[src/rtl/branch_resolve_unit_pkg.sv]
// ---------------------------------------------------------------------------
// branch_resolve_unit_pkg
//   Shared types for the branch resolve unit: FSM state encoding, 2-bit BHT
//   counter encoding and reset value, the captured jump-result record, and
//   the saturating counter update helper.
// ---------------------------------------------------------------------------
package branch_resolve_unit_pkg;

  typedef enum logic [1:0] {
    ST_IDLE     = 2'd0,
    ST_RESOLVE  = 2'd1,
    ST_REDIRECT = 2'd2
  } br_state_e;

  // 2-bit bimodal counter; the MSB is the taken prediction.
  typedef enum logic [1:0] {
    CTR_SNT = 2'b00,
    CTR_WNT = 2'b01,
    CTR_WT  = 2'b10,
    CTR_ST  = 2'b11
  } bht_ctr_e;

  localparam logic [1:0] BHT_RESET_VAL = CTR_WNT;

  // Everything the resolve cycle needs, captured when the jump FU finishes.
  typedef struct packed {
    logic        is_cond;
    logic        cmp_res;
    logic [31:0] pc;
    logic [31:0] target;
    logic        pred_taken;
    logic [31:0] pred_target;
  } jmp_rec_t;

  // Saturating move of a counter towards the resolved direction.
  function automatic logic [1:0] ctr_next(input logic [1:0] ctr, input logic taken);
    logic [1:0] nxt;
    nxt = ctr;
    case (ctr)
      CTR_SNT: nxt = taken ? CTR_WNT : CTR_SNT;
      CTR_WNT: nxt = taken ? CTR_WT  : CTR_SNT;
      CTR_WT:  nxt = taken ? CTR_ST  : CTR_WNT;
      CTR_ST:  nxt = taken ? CTR_ST  : CTR_WT;
      default: nxt = BHT_RESET_VAL;
    endcase
    return nxt;
  endfunction

endpackage

[src/rtl/branch_resolve_unit_bht_2bit.sv]
// ---------------------------------------------------------------------------
// bht_2bit
//   Branch history table of 2**IDX_W two-bit saturating counters.
//   Ports:
//     clk, rst        clock, synchronous active-high reset (all entries -> 01)
//     rd_idx          combinational read index
//     rd_taken        counter MSB at rd_idx (value before any same-cycle write)
//     wr_en           update strobe
//     wr_idx          entry to update
//     wr_taken        resolved direction; counter saturates at 00 / 11
// ---------------------------------------------------------------------------
module bht_2bit
  import branch_resolve_unit_pkg::*;
#(
  parameter int IDX_W = 6
) (
  input  logic             clk,
  input  logic             rst,
  input  logic [IDX_W-1:0] rd_idx,
  output logic             rd_taken,
  input  logic             wr_en,
  input  logic [IDX_W-1:0] wr_idx,
  input  logic             wr_taken
);

  localparam int ENTRIES = 2 ** IDX_W;

  logic [1:0] ctr_q [ENTRIES];

  // NOTE: the whole array is reset, so it maps to flops rather than a RAM macro;
  // the predictor must restart from a known weakly-not-taken state after rst.
  always_ff @(posedge clk) begin
    if (rst) begin
      for (int i = 0; i < ENTRIES; i++) begin
        ctr_q[i] <= BHT_RESET_VAL;
      end
    end else if (wr_en) begin
      ctr_q[wr_idx] <= ctr_next(ctr_q[wr_idx], wr_taken);
    end
  end

  // Async read sees the registered array, so a same-cycle write is not visible yet.
  assign rd_taken = ctr_q[rd_idx][1];

endmodule

[src/rtl/branch_resolve_unit.sv]
// ---------------------------------------------------------------------------
// branch_resolve_unit
//   Consumes finished jump/branch results from the jump FU, resolves the
//   direction, checks the fetch-stage prediction, trains a 2-bit BHT and,
//   on a mispredict, pulses flush and holds a PC redirect until IF acks.
//
//   Ports:
//     clk, rst                     clock, synchronous active-high reset
//     jmp_finish                   jump FU result valid (one-cycle pulse)
//     jmp_is_cond/cmp_res/pc/target  jump FU result fields
//     pred_taken, pred_target      prediction IF used for this instruction
//     if_pc, if_pred_taken         IF-side BHT lookup (combinational)
//     busy                         unit not idle; do not dispatch to jump FU
//     flush                        one-cycle squash on first redirect cycle
//     redirect_valid/pc/ack        redirect handshake to IF
//     stat_branches, stat_mispred  resolve / mispredict counters
//
//   Build option: define BR_STATS_EN to synthesize the statistics counters;
//   without it stat_branches and stat_mispred are tied to zero.
// ---------------------------------------------------------------------------
module branch_resolve_unit
  import branch_resolve_unit_pkg::*;
#(
  parameter int BHT_IDX_W = 6
) (
  input  logic        clk,
  input  logic        rst,
  input  logic        jmp_finish,
  input  logic        jmp_is_cond,
  input  logic        jmp_cmp_res,
  input  logic [31:0] jmp_pc,
  input  logic [31:0] jmp_target,
  input  logic        pred_taken,
  input  logic [31:0] pred_target,
  input  logic [31:0] if_pc,
  output logic        if_pred_taken,
  output logic        busy,
  output logic        flush,
  output logic        redirect_valid,
  output logic [31:0] redirect_pc,
  input  logic        redirect_ack,
  output logic [31:0] stat_branches,
  output logic [31:0] stat_mispred
);

  br_state_e   state_q, state_d;
  jmp_rec_t    rec_q;
  logic        first_q;        // previous cycle was RESOLVE
  logic [31:0] redirect_pc_q;

  logic        taken;
  logic        mispred;
  logic [31:0] next_pc;

  // ---------------- resolve datapath ----------------
  always_comb begin
    taken   = ~rec_q.is_cond | rec_q.cmp_res;
    next_pc = taken ? rec_q.target : rec_q.pc + 32'd4;
    mispred = (taken != rec_q.pred_taken) | (next_pc != rec_q.pred_target);
  end

  // ---------------- FSM: state register ----------------
  // NOTE: all sequential state uses non-blocking assignments so every flop
  // samples pre-edge values regardless of block ordering.
  always_ff @(posedge clk) begin
    if (rst) state_q <= ST_IDLE;
    else     state_q <= state_d;
  end

  // ---------------- FSM: next state ----------------
  // NOTE: state_d gets a default before the case so no path can infer a latch.
  always_comb begin
    state_d = state_q;
    case (state_q)
      ST_IDLE:     if (jmp_finish) state_d = ST_RESOLVE;
      ST_RESOLVE:  state_d = mispred ? ST_REDIRECT : ST_IDLE;
      ST_REDIRECT: if (redirect_ack) state_d = ST_IDLE;
      default:     state_d = ST_IDLE;
    endcase
  end

  // ---------------- FSM: outputs ----------------
  always_comb begin
    busy           = (state_q != ST_IDLE);
    redirect_valid = (state_q == ST_REDIRECT);
    flush          = (state_q == ST_REDIRECT) && first_q;
    redirect_pc    = redirect_pc_q;
  end

  // ---------------- capture / redirect registers ----------------
  always_ff @(posedge clk) begin
    if (rst) begin
      rec_q         <= '0;
      first_q       <= 1'b0;
      redirect_pc_q <= 32'd0;
    end else begin
      // Results arriving while busy are dropped: capture only from IDLE.
      if (state_q == ST_IDLE && jmp_finish) begin
        rec_q <= '{is_cond:     jmp_is_cond,
                   cmp_res:     jmp_cmp_res,
                   pc:          jmp_pc,
                   target:      jmp_target,
                   pred_taken:  pred_taken,
                   pred_target: pred_target};
      end
      first_q <= (state_q == ST_RESOLVE);
      if (state_q == ST_RESOLVE && mispred) redirect_pc_q <= next_pc;
    end
  end

  // ---------------- branch history table ----------------
  logic bht_wr_en;
  assign bht_wr_en = (state_q == ST_RESOLVE) && rec_q.is_cond;

  bht_2bit #(.IDX_W(BHT_IDX_W)) u_bht (
    .clk      (clk),
    .rst      (rst),
    .rd_idx   (if_pc[BHT_IDX_W+1:2]),
    .rd_taken (if_pred_taken),
    .wr_en    (bht_wr_en),
    .wr_idx   (rec_q.pc[BHT_IDX_W+1:2]),
    .wr_taken (taken)
  );

  // Only the index bits of the IF lookup PC select a counter.
  logic unused_if_pc_bits;
  assign unused_if_pc_bits = ^{if_pc[31:BHT_IDX_W+2], if_pc[1:0]};

  // ---------------- statistics ----------------
`ifdef BR_STATS_EN
  logic [31:0] stat_branches_q, stat_mispred_q;

  always_ff @(posedge clk) begin
    if (rst) begin
      stat_branches_q <= 32'd0;
      stat_mispred_q  <= 32'd0;
    end else if (state_q == ST_RESOLVE) begin
      stat_branches_q <= stat_branches_q + 32'd1;
      if (mispred) stat_mispred_q <= stat_mispred_q + 32'd1;
    end
  end

  assign stat_branches = stat_branches_q;
  assign stat_mispred  = stat_mispred_q;
`else
  assign stat_branches = 32'd0;
  assign stat_mispred  = 32'd0;
`endif

endmodule

[config.mk]
export PLATFORM = asap7
export DESIGN_NAME = branch_resolve_unit
export DESIGN_NICKNAME = d
export VERILOG_FILES = /design/src/rtl/branch_resolve_unit_pkg.sv /design/src/rtl/branch_resolve_unit_bht_2bit.sv /design/src/rtl/branch_resolve_unit.sv
export SDC_FILE = /design/constraint.sdc
export NUM_CORES = 1
export LEC_CHECK = 0
export BUFFER_PORTS_ARGS = -buffer_cell BUFx2_ASAP7_75t_R
export CAP_MARGIN = 20
export CORE_ASPECT_RATIO = 1.4
export CORE_MARGIN = 1
export CORE_UTILIZATION = 40
export CORNER = BC
export DETAILED_ROUTE_END_ITERATION = 8
export HOLD_SLACK_MARGIN = 12.0
export PLACE_DENSITY = 0.67
export SKIP_LAST_GASP = 1
export SYNTH_ARGS = -nofsm -noshare
export SYNTH_HDL_FRONTEND = slang
export SYNTH_SLANG_ARGS = --single-unit
[constraint.sdc]
# times in ps, capacitances in fF
create_clock -name clk -period 840 [get_ports clk]
set_input_delay 126 -clock clk [delete_from_list [all_inputs] [get_ports clk]]
set_output_delay 126 -clock clk [all_outputs]
set_load 10 [all_outputs]
After elaboration in Yosys (flattened, before gate mapping)
Memories as Yosys holds them, arrays and structs flattened. A register that Yosys moved wholly into a read port is not among the register bits.
Index checks and enable logic that the tools add are counted.
{"block": "totals", "mem_count": 1, "input_bits": 135, "ff_bits": 134, "out_inout_bits": 100, "mem_bits_rw": 128}
{"block": "op_classes", "n_reduce_logical": 9, "n_mux": 22, "n_bitwise": 3, "n_eq_ne": 9, "n_addsub": 1}
{"memory": "u_bht.ctr_q", "depth": 64, "width": 2, "rd": 2, "rd_ports_with_merged_regs": 1, "write_ports": 64, "line_no": "branch_resolve_unit_bht_2bit.sv:28", "text": "logic [1:0] ctr_q [ENTRIES];"}
{"operator": "$add 32x3->32 const B", "count": 1}
{"operator": "$mux 32", "count": 1}
{"operator": "$ne 32x32->1", "count": 1}
{"operator": "$mux 6", "count": 3}
{"operator": "$mux 2", "count": 8}
{"operator": "$mux 1", "count": 8}
{"operator": "$pmux 2 s4", "count": 1}
{"operator": "$eq 2x2->1 const B", "count": 3}
{"operator": "$pmux 2 s3", "count": 1}
{"operator": "$eq 2x1->1 const B", "count": 2}
{"operator": "$logic_and 1x1->1", "count": 4}
{"operator": "$logic_not 2->1", "count": 2}
{"operator": "$ne 2x1->1 const B", "count": 1}
{"operator": "$ne 2x2->1 const B", "count": 1}
{"operator": "$or 1x1->1", "count": 2}
{"operator": "$reduce_and 2->1", "count": 1}
{"operator": "$reduce_bool 2->1", "count": 1}
{"operator": "$reduce_or 2->1", "count": 1}
{"operator": "$ne 1x1->1", "count": 1}
{"operator": "$not 1->1", "count": 1}

Logic depth before layout (Yosys ltp)
Gate-level depths: netlist of the first run.
{"block": "logic_depth", "depth_word": 7, "ltp_mapped": 15, "ltp_nobuf": 9}

Cells and area by module
A second synthesis of the first run with hierarchy kept.
{"block": "unflattened", "hier_cells": 2156, "area_unflattened_um2": 250.441}
{"module": "branch_resolve_unit", "area_each_um2": 137.621, "n_inst": 1, "cells_per_inst": 1120, "seq_area_each_um2": 39.074}
{"module": "bht_2bit", "area_each_um2": 112.820, "n_inst": 1, "cells_per_inst": 1036, "seq_area_each_um2": 37.325}

Worst setup path before layout of the first run
Ideal clock, no wire load.
{"block": "synth_path", "kind": "in2out", "startpoint": "in if_pc[3]", "endpoint": "out if_pred_taken", "arrival_ps": 313.1, "stages": 9, "path_buffers": 2, "path_slack_ps": 400.9, "required_time_ps": 714.0, "path_cell_list": "BUFx2 -> BUFx2 -> NAND2x1 -> OA211x2 -> OR3x1 -> AND3x1 -> OR3x1 -> AND3x1 -> AO21x1"}
{"block": "synth_between", "elab_chain_cells": 1}
{"item": "start, declared", "line_no": "branch_resolve_unit.sv:35", "text": "input logic [31:0] if_pc,"}
{"item": "$mem_v2 64x2"}
{"item": "end, declared", "line_no": "branch_resolve_unit.sv:36", "text": "output logic if_pred_taken,"}
Every way passes these cells.

Worst setup path after layout of the first run
{"block": "layout_path", "startpoint": "reg rec_q[98] (netlist bit)", "endpoint": "reg redirect_pc_q[5], in the netlist redirect_pc[5]"}
{"block": "layout_between", "elab_chain_cells": 6, "word_cells_on_any_way": 7}
{"item": "start, declared", "line_no": "branch_resolve_unit.sv:47", "text": "jmp_rec_t rec_q;"}
{"item": "start signal, assigned", "line_no": "branch_resolve_unit.sv:99", "text": "rec_q <= '{is_cond: jmp_is_cond,"}
{"item": "$not 1->1 (*)", "line_no": "branch_resolve_unit.sv:57", "text": "taken = ~rec_q.is_cond | rec_q.cmp_res;"}
{"item": "$or 1x1->1 (*)", "line_no": "branch_resolve_unit.sv:57"}
{"item": "$mux 32", "line_no": "branch_resolve_unit.sv:58", "text": "next_pc = taken ? rec_q.target : rec_q.pc + 32'd4;"}
{"item": "$ne 32x32->1", "line_no": "branch_resolve_unit.sv:59", "text": "mispred = (taken != rec_q.pred_taken) | (next_pc != rec_q.pred_target);"}
{"item": "$or 1x1->1", "line_no": "branch_resolve_unit.sv:59"}
{"item": "$logic_and 1x1->1", "line_no": "branch_resolve_unit.sv:107", "text": "if (state_q == ST_RESOLVE && mispred) redirect_pc_q <= next_pc;"}
{"item": "end signal, assigned", "line_no": "branch_resolve_unit.sv:107"}
{"item": "end, declared", "line_no": "branch_resolve_unit.sv:49", "text": "logic [31:0] redirect_pc_q;"}
Every way passes the cells marked *; elsewhere a longest branch is shown, timed or not.
A chain may end at the register's enable or synchronous reset.

==> impl_metrics.csv, run 1 <==
group,metric,value,unit
run_status,status,"completed",
min_path,hold_depth,1,
global_routing,grt_start_max_net_pins,133,
sta,maxSlewViolCount,0,
synthesis,yosysTopAreaCell,"DFFHQNx1",
synthesis,synth_area_leaders,"DFFHQNx1 34%, OA211x2 12%, NAND2x1 7.8%",
sta,tightest_slew,273,ps
sta,finalClockSkew,7.34,ps
sta,fin_setup_tns,0,ps
setup_path,r2r_cells,9,
floorplanning,fp.dieW,22.3,um
setup_path,crit_buf_inv,1,
route,wl_per_cell,2.68,um
clocking,cts_made_buffers,15,
synthesis,syn_inst,1927,
synthesis,syn_avg_cell_area,0.120,um2
synthesis,ys_top_cells_by_count,"268 x DFFHQNx1, 253 x INVx1, 231 x OA211x2, 205 x NAND2x1, 192 x BUFx2",
synthesis,synth_cell_type_count,42,
setup_path,end_kind,"register",
clocking,clkSlewWorstSetupHoldPaths,14,ps
sta,setup_viol,0,
synthesis,yosysSeqAreaShare,33.8,%
clocking,post_cts.repair.setup_buffers,0,
route,drtIter0Drc,474,
synthesis,yosysWarnings,1,
power,powerDensity,5000,mW/mm2
run,maxCapViolations,0,
floorplanning,ios,235,
clocking,root_buffer,"BUFx8",
cells_and_area,antenna_cells,0,
cells_and_area,drive_gt1_share,35.4,%
setup_path,slowest_delay,118,ps
placement,postPlaceCellArea,235,um2
route,num_vias,17000,
global_routing,track_usage,9.86,%
floorplanning,die_h,30.4,um
min_path,hp-class,"register to register",
synthesis,synth_ff_type,"DFFHQNx1",
route,firstDrtPassIters,4,
cells_and_area,n_fill_cell,2863,
placement,dp.cells,2142,
setup_path,cp_common_cell,"AND4x1",
clocking,cts_resized,0,
setup_path,worst_setup_path_start_kind,"register",
power,p_leak,155,nW
synthesis,yosys_register_bits,268,
floorplanning,die-area,679,um2
cells_and_area,fin_area,241,um2
setup_path,slowest_stage,"NAND2x1",
setup_path,worst-path-stages,9,
sta,final-hold-violation-count,0,
setup_path,critPathKind,"register to register",
global_routing,grt-ovfl-total,0,
synthesis,yosysMostFrequentCell,"DFFHQNx1",
route,remaining_drc_errors,0,
clocking,clock_latency,67,ps
route,wl,5800,um
sta,fin_crit,592,ps
synthesis,synth-async-reset-ratio,0,%
route,vias_per_cell,7.83,
setup_path,critical_path_peak_fanout,32,
sta,rsz0062_at_grt,"no",
power,irDropWorstVdd,0.00191,V
placement,dp_hpwl,4130,um
clocking,cts_tree,"built",
synthesis,synth_top_area_share,33.8,%
placement,gp_congestion,0.606,
clocking,ctsHoldBuffers,0,
sta,max_freq,1690,MHz
sta,slew_headroom,14.7,%
global_routing,grt_first_pass_wirelength,8530,um
cells_and_area,nets,2084,
route,drtAntennaViolNets,0,
clocking,htree_levels,1,
global_routing,grt_pass1_vias,15100,
floorplanning,num_rows,105,
setup_path,path_cells,"INVx1 > NAND2x1 > OA31x2 > XNOR2x2 > AND5x1 > AND4x1 > AND4x1 > AO21x1 > AOI211x1",
floorplanning,core_region_area,574,um2
sta,fin_crit_sh,70.5,%
cells_and_area,area_growth,4.25,%
setup_path,required,896,ps
setup_path,cp.arrival,647,ps
cells_and_area,final_cells,2167,
placement,numPortBuffers,144,
synthesis,syn_area,231,um2
floorplanning,start_util,40.2,%
clocking,cts.sinks,268,
setup_path,path_delay_family,"simple AND/OR/NAND/NOR gates",
clocking,clockBufferDepth,3,
## placed cells by master, fill, tap and decap left out, types with 3 or more instances in the layout
| master | synthesis | routed |
|---|---|---|
| AND5x1 | 5 | 5 |
| OA211x2 | 231 | 231 |
| BUFx8 | 0 | 3 |
| AO211x2 | 15 | 15 |
| INVx1 | 253 | 252 |
| AND2x2 | 44 | 44 |
| AO221x1 | 5 | 5 |
| NOR3x1 | 6 | 6 |
| AO22x1 | 3 | 3 |
| OR2x2 | 20 | 19 |
| AOI21x1 | 9 | 9 |
| AND4x1 | 18 | 18 |
| TIELOx1 | 1 | 64 |
| AO21x1 | 100 | 100 |
| BUFx2 | 192 | 148 |
| DFFHQNx1 | 268 | 267 |
| NOR2x1 | 54 | 54 |
| XOR2x2 | 24 | 24 |
| OA31x2 | 6 | 6 |
| OR3x1 | 143 | 143 |
| OA21x2 | 144 | 144 |
| OAI21x1 | 33 | 33 |
| BUFx3 | 6 | 4 |
| AND3x1 | 43 | 43 |
| OR4x1 | 23 | 23 |
| OR5x1 | 9 | 9 |
| BUFx16f | 0 | 13 |
| AOI211x1 | 17 | 17 |
| XNOR2x2 | 25 | 25 |
| NAND2x1 | 205 | 205 |
## sequential cells by signal (all words and copies together), names as in the netlist, named ones only
| name | cells |
|---|---|
| u_bht.ctr_q | 128 |
| redirect_pc | 32 |
| state_q | 2 |
| rec_q | 99 |
| first_q | 1 |
## per-layer routing
| layer | vias up | track usage (%) | wire, um |
|---|---|---|---|
| M4 | 174 | 1.88 | 462 |
| M1 | 6496 | - | - |
| M3 | 985 | 22.6 | 3110 |
| M7 | - | 0 | 0 |
| M5 | 2 | 2.51 | 231 |
| M6 | 0 | 0 | 0 |
| M2 | 9318 | 20.4 | 2000 |
## stage by stage
stage / util [%] / setup slack, ps / power, W / hold slack (ps)
global placement: 40.9 / 261 / 0.000866 / 40.8
global route: 42.0 / 230 / 0.00123 / 42.4
floorplan: - / 401 / 0.000831 / 39.0
CTS: 42.0 / 253 / 0.00120 / 40.9
detailed placement: 41.0 / 254 / 0.000867 / 40.4
finish: 42.0 / 248 / 0.00120 / 40.4
## cell families (layout without fill, tap and decap cells)
kind of cell    after synthesis  in the layout  share of synthesized area [%]
flops                       268            268                           33.8
compound gates              573            573                           28.5
other cells                   1             64                         0.0189
xor+xnor                     50             50                           3.48
buf+inv                     461            428                           11.7
simple gates                572            572                           22.3
fa+ha+maj                     2              2                          0.114
## final cells by class
| class | count | area (um2) | share of cell area, % |
|---|---|---|---|
| multi-input combinational | 1197 | 126 | 52.2 |
| timing repair buffer | 150 | 11.3 | 4.70 |
| clock buffer | 23 | 5.37 | 2.23 |
| clock inverter | 2 | 0.248 | 0.103 |
| sequential | 268 | 78.2 | 32.5 |
| tap | 210 | 6.12 | 2.54 |
| tie | 64 | 2.80 | 1.16 |
| inverter | 253 | 11.1 | 4.61 |
## power breakdown
group	leakage, nW	switching, W	internal [W]	total, W
clock	5.39	0.000172	0.000177	0.000349
sequential	41.1	0.0000349	0.000509	0.000544
combinational	109	0.000179	0.000131	0.000310
total	155	0.000386	0.000818	0.00120
## path summary, 6_finish.rpt
path	startpoint	endpoint	slack, ps
min	redirect_pc[7]$_SDFFE_PP0P_	redirect_pc[7]$_SDFFE_PP0P_	40
max	rec_q[98]$_SDFFE_PP0P_	redirect_pc[5]$_SDFFE_PP0P_	248
max reg2reg	rec_q[98]$_SDFFE_PP0P_	redirect_pc[5]$_SDFFE_PP0P_	248
min reg2reg	redirect_pc[7]$_SDFFE_PP0P_	redirect_pc[7]$_SDFFE_PP0P_	40
(Power assumes the default switching activity.)
==> inputs of run 2 (changes only) <==
- clock period: 840 -> 610 ps (I/O delays scaled with it)
==> run 2 against run 1 <==
  * The run now ends with slew limit unresolved
  * Final cell count up 0.32%
  * Utilization is 0.30 points higher
  * Critical path depth grew 1
  * Clock skew increased by 0.45 ps
  * Clock power rose by 53%
  * Clock-buffer cell count rose by 1
  * Non-clock buffer count is 8 higher
  * Worst hold slack gained 0.19 ps
  * First-iteration DRC count is 13% higher
  * Critical endpoint is now redirect_pc[12]$_SDFFE_PP0P_
==> impl_metrics.csv, run 2 (same netlist as run 1, synthesis figures left out) <==
group,metric,value,unit
run_status,status,"finished, violations left",
run_status,violations,"slew limit",
min_path,hold_depth,1,
cells_and_area,area_growth,4.99,%
setup_path,reg2reg_from,"rec_q[72]$_SDFFE_PP0P_",
setup_path,critPathKind,"register to register",
route,vias_per_cell,7.92,
placement,dp_hpwl,4160,um
setup_path,cp.arrival,560,ps
global_routing,grt_start_max_net_pins,100,
placement,postPlaceCellArea,236,um2
clocking,clkSlewWorstSetupHoldPaths,16,ps
cells_and_area,nets,2092,
cells_and_area,mostFrequentLayoutCell,"DFFHQNx1",
cells_and_area,seq_area,78.2,um2
power,switchingPower,0.000532,W
setup_path,critical_path_peak_fanout,18,
run,maxCapViolations,0,
power,combPwrFrac,25.1,%
power,powerDensity,7060,mW/mm2
global_routing,track_usage,10.0,%
setup_path,reg2reg_slack,103,ps
sta,setup_viol,0,
floorplanning,ios,235,
power,p_int,0.00118,W
clocking,post_cts.repair.setup_buffers,0,
setup_path,rr_endpoint,"redirect_pc[12]$_SDFFE_PP0P_",
sta,fin_crit,507,ps
global_routing,m4_usage,1.92,%
setup_path,path_cells,"OR4x1 > OR3x1 > OR3x1 > XOR2x2 > AO21x1 > XOR2x2 > AND5x1 > BUFx3 > AO21x1 > AOI211x1",
sta,fin_crit_sh,83.1,%
global_routing,grt_pass1_vias,15500,
setup_path,slowest_delay,76,ps
cells_and_area,final_cells,2174,
cells_and_area,largest_register_ffs,128,
floorplanning,core_region_area,574,um2
cells_and_area,final_cell_mix,"267 x DFFHQNx1, 252 x INVx1, 231 x OA211x2",
cells_and_area,antenna_cells,0,
placement,dp.cells,2149,
sta,maxSlewViolCount,11,
global_routing,grt.m2_usage,20.8,%
route,wl,5850,um
sta,finalClockSkew,7.79,ps
power,power_frac_seq,43.7,%
min_path,min_to,"redirect_pc[7]$_SDFFE_PP0P_",
cells_and_area,n_fill_cell,2872,
floorplanning,num_rows,105,
route,wl_per_cell,2.69,um
route,wl_m2,2020,um
cells_and_area,fin_area,243,um2
clocking,root_buffer,"BUFx8",
cells_and_area,regMostFlops,"u_bht.ctr_q",
cells_and_area,drive_gt1_share,35.6,%
setup_path,crit_buf_inv,1,
sta,rsz0062_at_grt,"no",
floorplanning,die-area,679,um2
route,wl_m4,477,um
power,p_sw_share,31.1,%
clocking,cts_tree,"built",
clocking,htree_levels,1,
route,m3_length,3100,um
clocking,cts_resized,0,
route,remaining_drc_errors,0,
sta,slew_headroom,-0.587,%
floorplanning,start_util,40.2,%
power,p_clk_share,31.2,%
min_path,hp-class,"register to register",
sta,hold_slack,40.6,ps
global_routing,m3_usage,22.7,%
sta,tightest_slew,322,ps
clocking,ctsHoldBuffers,0,
sta,final-hold-violation-count,0,
placement,numPortBuffers,144,
route,num_vias,17200,
floorplanning,fp.dieW,22.3,um
setup_path,slowest_stage,"DFFHQNx1",
global_routing,grt_first_pass_wirelength,8710,um
setup_path,worst_setup_path_start_kind,"register",
clocking,clock_latency,66,ps
min_path,min_from,"redirect_pc[7]$_SDFFE_PP0P_",
power,irDropWorstVdd,0.00298,V
sta,fin_setup_tns,0,ps
clocking,clockBufferDepth,3,
placement,gp_congestion,0.599,
route,firstDrtPassIters,4,
route,drtAntennaViolNets,0,
global_routing,busiest_layer,"M3",
setup_path,r2r_cells,10,
clocking,cts_made_buffers,15,
route,drtIter0Drc,534,
setup_path,required,664,ps
floorplanning,die_h,30.4,um
sta,max_freq,1970,MHz
global_routing,grt-ovfl-total,0,
cells_and_area,multiInputGateArea,126,um2
clocking,cts.sinks,268,
setup_path,path_delay_family,"simple AND/OR/NAND/NOR gates",
setup_path,end_kind,"register",
power,p_leak,157,nW
run 2: cell count changes in the layout (fill, tap and decap cells not counted):
cell,change
BUFx12,+2
BUFx2,-2
INVx8,-1
BUFx24,+2
BUFx3,+5
BUFx6f,+3
BUFx4f,-1
INVx5,-1
run 2: cell type report:
type | count | share of cell area, %
Timing Repair Buffer | 158 | 5.02
Sequential cell | 268 | 32.2
Clock buffer | 24 | 2.66
Tap cell | 210 | 2.52
Multi-Input combinational cell | 1197 | 51.8
Tie cell | 64 | 1.15
Inverter | 253 | 4.57
run 2: worst max path at each step:
stage	startpoint	end	cells past startpoint	slack, ps
after detailed placement	rec_q[72]$_SDFFE_PP0P_	redirect_pc[6]$_SDFFE_PP0P_	9	119
after global placement	rec_q[72]$_SDFFE_PP0P_	redirect_pc[8]$_SDFFE_PP0P_	10	124
after CTS	rec_q[72]$_SDFFE_PP0P_	redirect_pc[12]$_SDFFE_PP0P_	9	115
final	rec_q[72]$_SDFFE_PP0P_	redirect_pc[12]$_SDFFE_PP0P_	10	103
after global routing	rec_q[72]$_SDFFE_PP0P_	redirect_pc[12]$_SDFFE_PP0P_	9	97
after floorplan	if_pc[3]	if_pred_taken	9	240
run 2: per-stage QoR:
step                setup WS [ps]  util, %  power, W
floorplan                     240        -   0.00114
global placement              124     41.1   0.00119
global route                 97.0     42.3   0.00175
detailed placement            119     41.1   0.00119
CTS                           115     42.2   0.00171
finish                        103     42.3   0.00171
run 2: power groups by stage:
stage                     logic (W)  registers (W)  clock network, W
after detailed placement   0.000425       0.000770                 0
after floorplan            0.000395       0.000749                 0
final                      0.000430       0.000748          0.000534
after global routing       0.000444       0.000750          0.000553
after global placement     0.000423       0.000770                 0
after CTS                  0.000425       0.000749          0.000536
run 2: layer usage:
layer,share of wire [%],up-vias
M1,-,6511
M2,35,9474
M3,53,1065
M4,8.2,174
M5,4.2,0
M6,0,0
M7,0,-
==> inputs of run 3 (changes only) <==
- PLACE_DENSITY: 0.67 -> 0.69
- clock period: 610 -> 462 ps (I/O delays scaled with it)
==> run 3 against run 2 <==
  * The run now ends clean
  * Combinational power rose by 36%
  * Final cell count is 1.1% higher
  * Largest power group unchanged
  * Non-clock buffer count up 20
  * Critical path type unchanged
  * Highest routed layer unchanged
  * Largest cell class unchanged
==> impl_metrics.csv, run 3 (same netlist as run 1, synthesis figures left out) <==
group,metric,value,unit
sta,setup_viol,0,
power,powerDensity,9300,mW/mm2
setup_path,cp.arrival,461,ps
route,num_vias,17200,
global_routing,track_usage,9.96,%
floorplanning,core_region_area,574,um2
min_path,hp-class,"input port to register",
floorplanning,start_util,40.2,%
setup_path,required,518,ps
cells_and_area,largest_register_ffs,128,
clocking,clock_latency,68,ps
floorplanning,fp.dieW,22.3,um
route,wl,5810,um
global_routing,grt_start_max_net_pins,97,
floorplanning,num_rows,105,
cells_and_area,regMostFlops,"u_bht.ctr_q",
route,vias_per_cell,7.83,
setup_path,startpoint,"rec_q[68]$_SDFFE_PP0P_",
cells_and_area,drive_gt1_share,36.4,%
sta,final-hold-violation-count,0,
cells_and_area,final_cell_mix,"267 x DFFHQNx1, 252 x INVx1, 231 x OA211x2",
cells_and_area,antenna_cells,0,
run,maxCapViolations,0,
route,remaining_drc_errors,0,
setup_path,critical_path_peak_fanout,18,
sta,maxSlewViolCount,0,
min_path,min_from,"jmp_pc[16]",
global_routing,grt-ovfl-total,0,
route,drtIter0Drc,411,
setup_path,r2r_cells,10,
route,drtAntennaViolNets,0,
run_status,status,"completed",
global_routing,grt_first_pass_wirelength,8670,um
sta,max_freq,2470,MHz
clocking,clkSlewWorstSetupHoldPaths,14,ps
route,firstDrtPassIters,4,
sta,fin_crit,405,ps
cells_and_area,nets,2113,
placement,numPortBuffers,144,
clocking,ctsHoldBuffers,0,
power,total_power,0.00228,W
route,wl_m4,496,um
placement,dp_hpwl,4250,um
cells_and_area,area_growth,6.07,%
sta,rsz0062_at_grt,"no",
clocking,clockBufferDepth,3,
sta,finalClockSkew,8.31,ps
sta,fin_crit_sh,87.6,%
sta,fin_setup_tns,0,ps
min_path,hold_depth,2,
clocking,root_buffer,"BUFx8",
clocking,cts_resized,0,
cells_and_area,n_fill_cell,2857,
setup_path,end_kind,"register",
placement,gp_congestion,0.583,
clocking,cts_made_buffers,16,
cells_and_area,mostFrequentLayoutCell,"DFFHQNx1",
clocking,htree_levels,1,
clocking,post_cts.repair.setup_buffers,0,
clocking,cts_tree,"built",
route,m3_length,3130,um
floorplanning,die-area,679,um2
route,wl_m2,1920,um
floorplanning,die_h,30.4,um
sta,slew_headroom,45.0,%
clocking,cts.sinks,268,
floorplanning,ios,235,
setup_path,worst_setup_path_start_kind,"register",
route,wl_per_cell,2.64,um
sta,tightest_slew,176,ps
power,irDropWorstVdd,0.00367,V
power,p_leak,159,nW
setup_path,reg2reg_from,"rec_q[68]$_SDFFE_PP0P_",
setup_path,critPathKind,"register to register",
global_routing,grt_pass1_vias,15700,
run 3: cell type report:
cell class              count  area [um2]  area share (%)
clock buffers              22        5.86            2.39
clock inverters             6        1.39           0.565
inverters                 253        11.1            4.53
multi-input cells        1197         126            51.3
flip-flops and latches    268        78.2            31.9
well taps                 210        6.12            2.50
tie cells                  64        2.80            1.14
repair buffers            178        13.9            5.66
run 3: metal layers:
| metal | GRT usage, % | vias up | part of all wire [%] |
|---|---|---|---|
| M5 | 2.91 | 0 | 4.4 |
| M2 | 19.9 | 9444 | 33 |
| M1 | - | 6556 | - |
| M4 | 2.17 | 161 | 8.5 |
| M7 | 0 | - | 0 |
| M3 | 22.9 | 1042 | 54 |
| M6 | 0 | 0 | 0 |
run 3: worst max-delay path: stages (launching register included):
cell and delay, ps:
DFFHQNx1 63, OR5x1 56, OR3x1 32, BUFx3 25, OAI21x1 12, AND3x1 18, AO21x1 23, XOR2x2 31
AND5x1 31, AO21x1 59, AOI211x1 32
run 3: path summary, 6_finish.rpt:
| kind | end | slack (ps) |
|---|---|---|
| setup / recovery | redirect_pc[5]$_SDFFE_PP0P_ | 57 |
| hold / removal | rec_q[81]$_SDFFE_PP0P_ | 20 |
| setup reg to reg | redirect_pc[5]$_SDFFE_PP0P_ | 57 |
| hold reg to reg | redirect_pc[22]$_SDFFE_PP0P_ | 41 |
run 3: power breakdown:
part | internal [W] | total (W) | switching, W
logic | 0.000243 | 0.000586 | 0.000343
registers | 0.000926 | 0.000975 | 0.0000493
clock network | 0.000371 | 0.000718 | 0.000347
run 3: stage by stage:
step	hold slack, ps	cell area [um2]	std cells	setup WS [ps]	utilization, %
floorplan	39.0	234	1990	93.6	-
global placement	40.8	238	2170	68.1	41.4
detailed placement	40.9	238	2170	66.6	41.4
CTS	18.0	245	2198	65.1	42.7
global route	15.8	245	2198	49.5	42.7
finish	20.1	245	2198	57.1	42.7
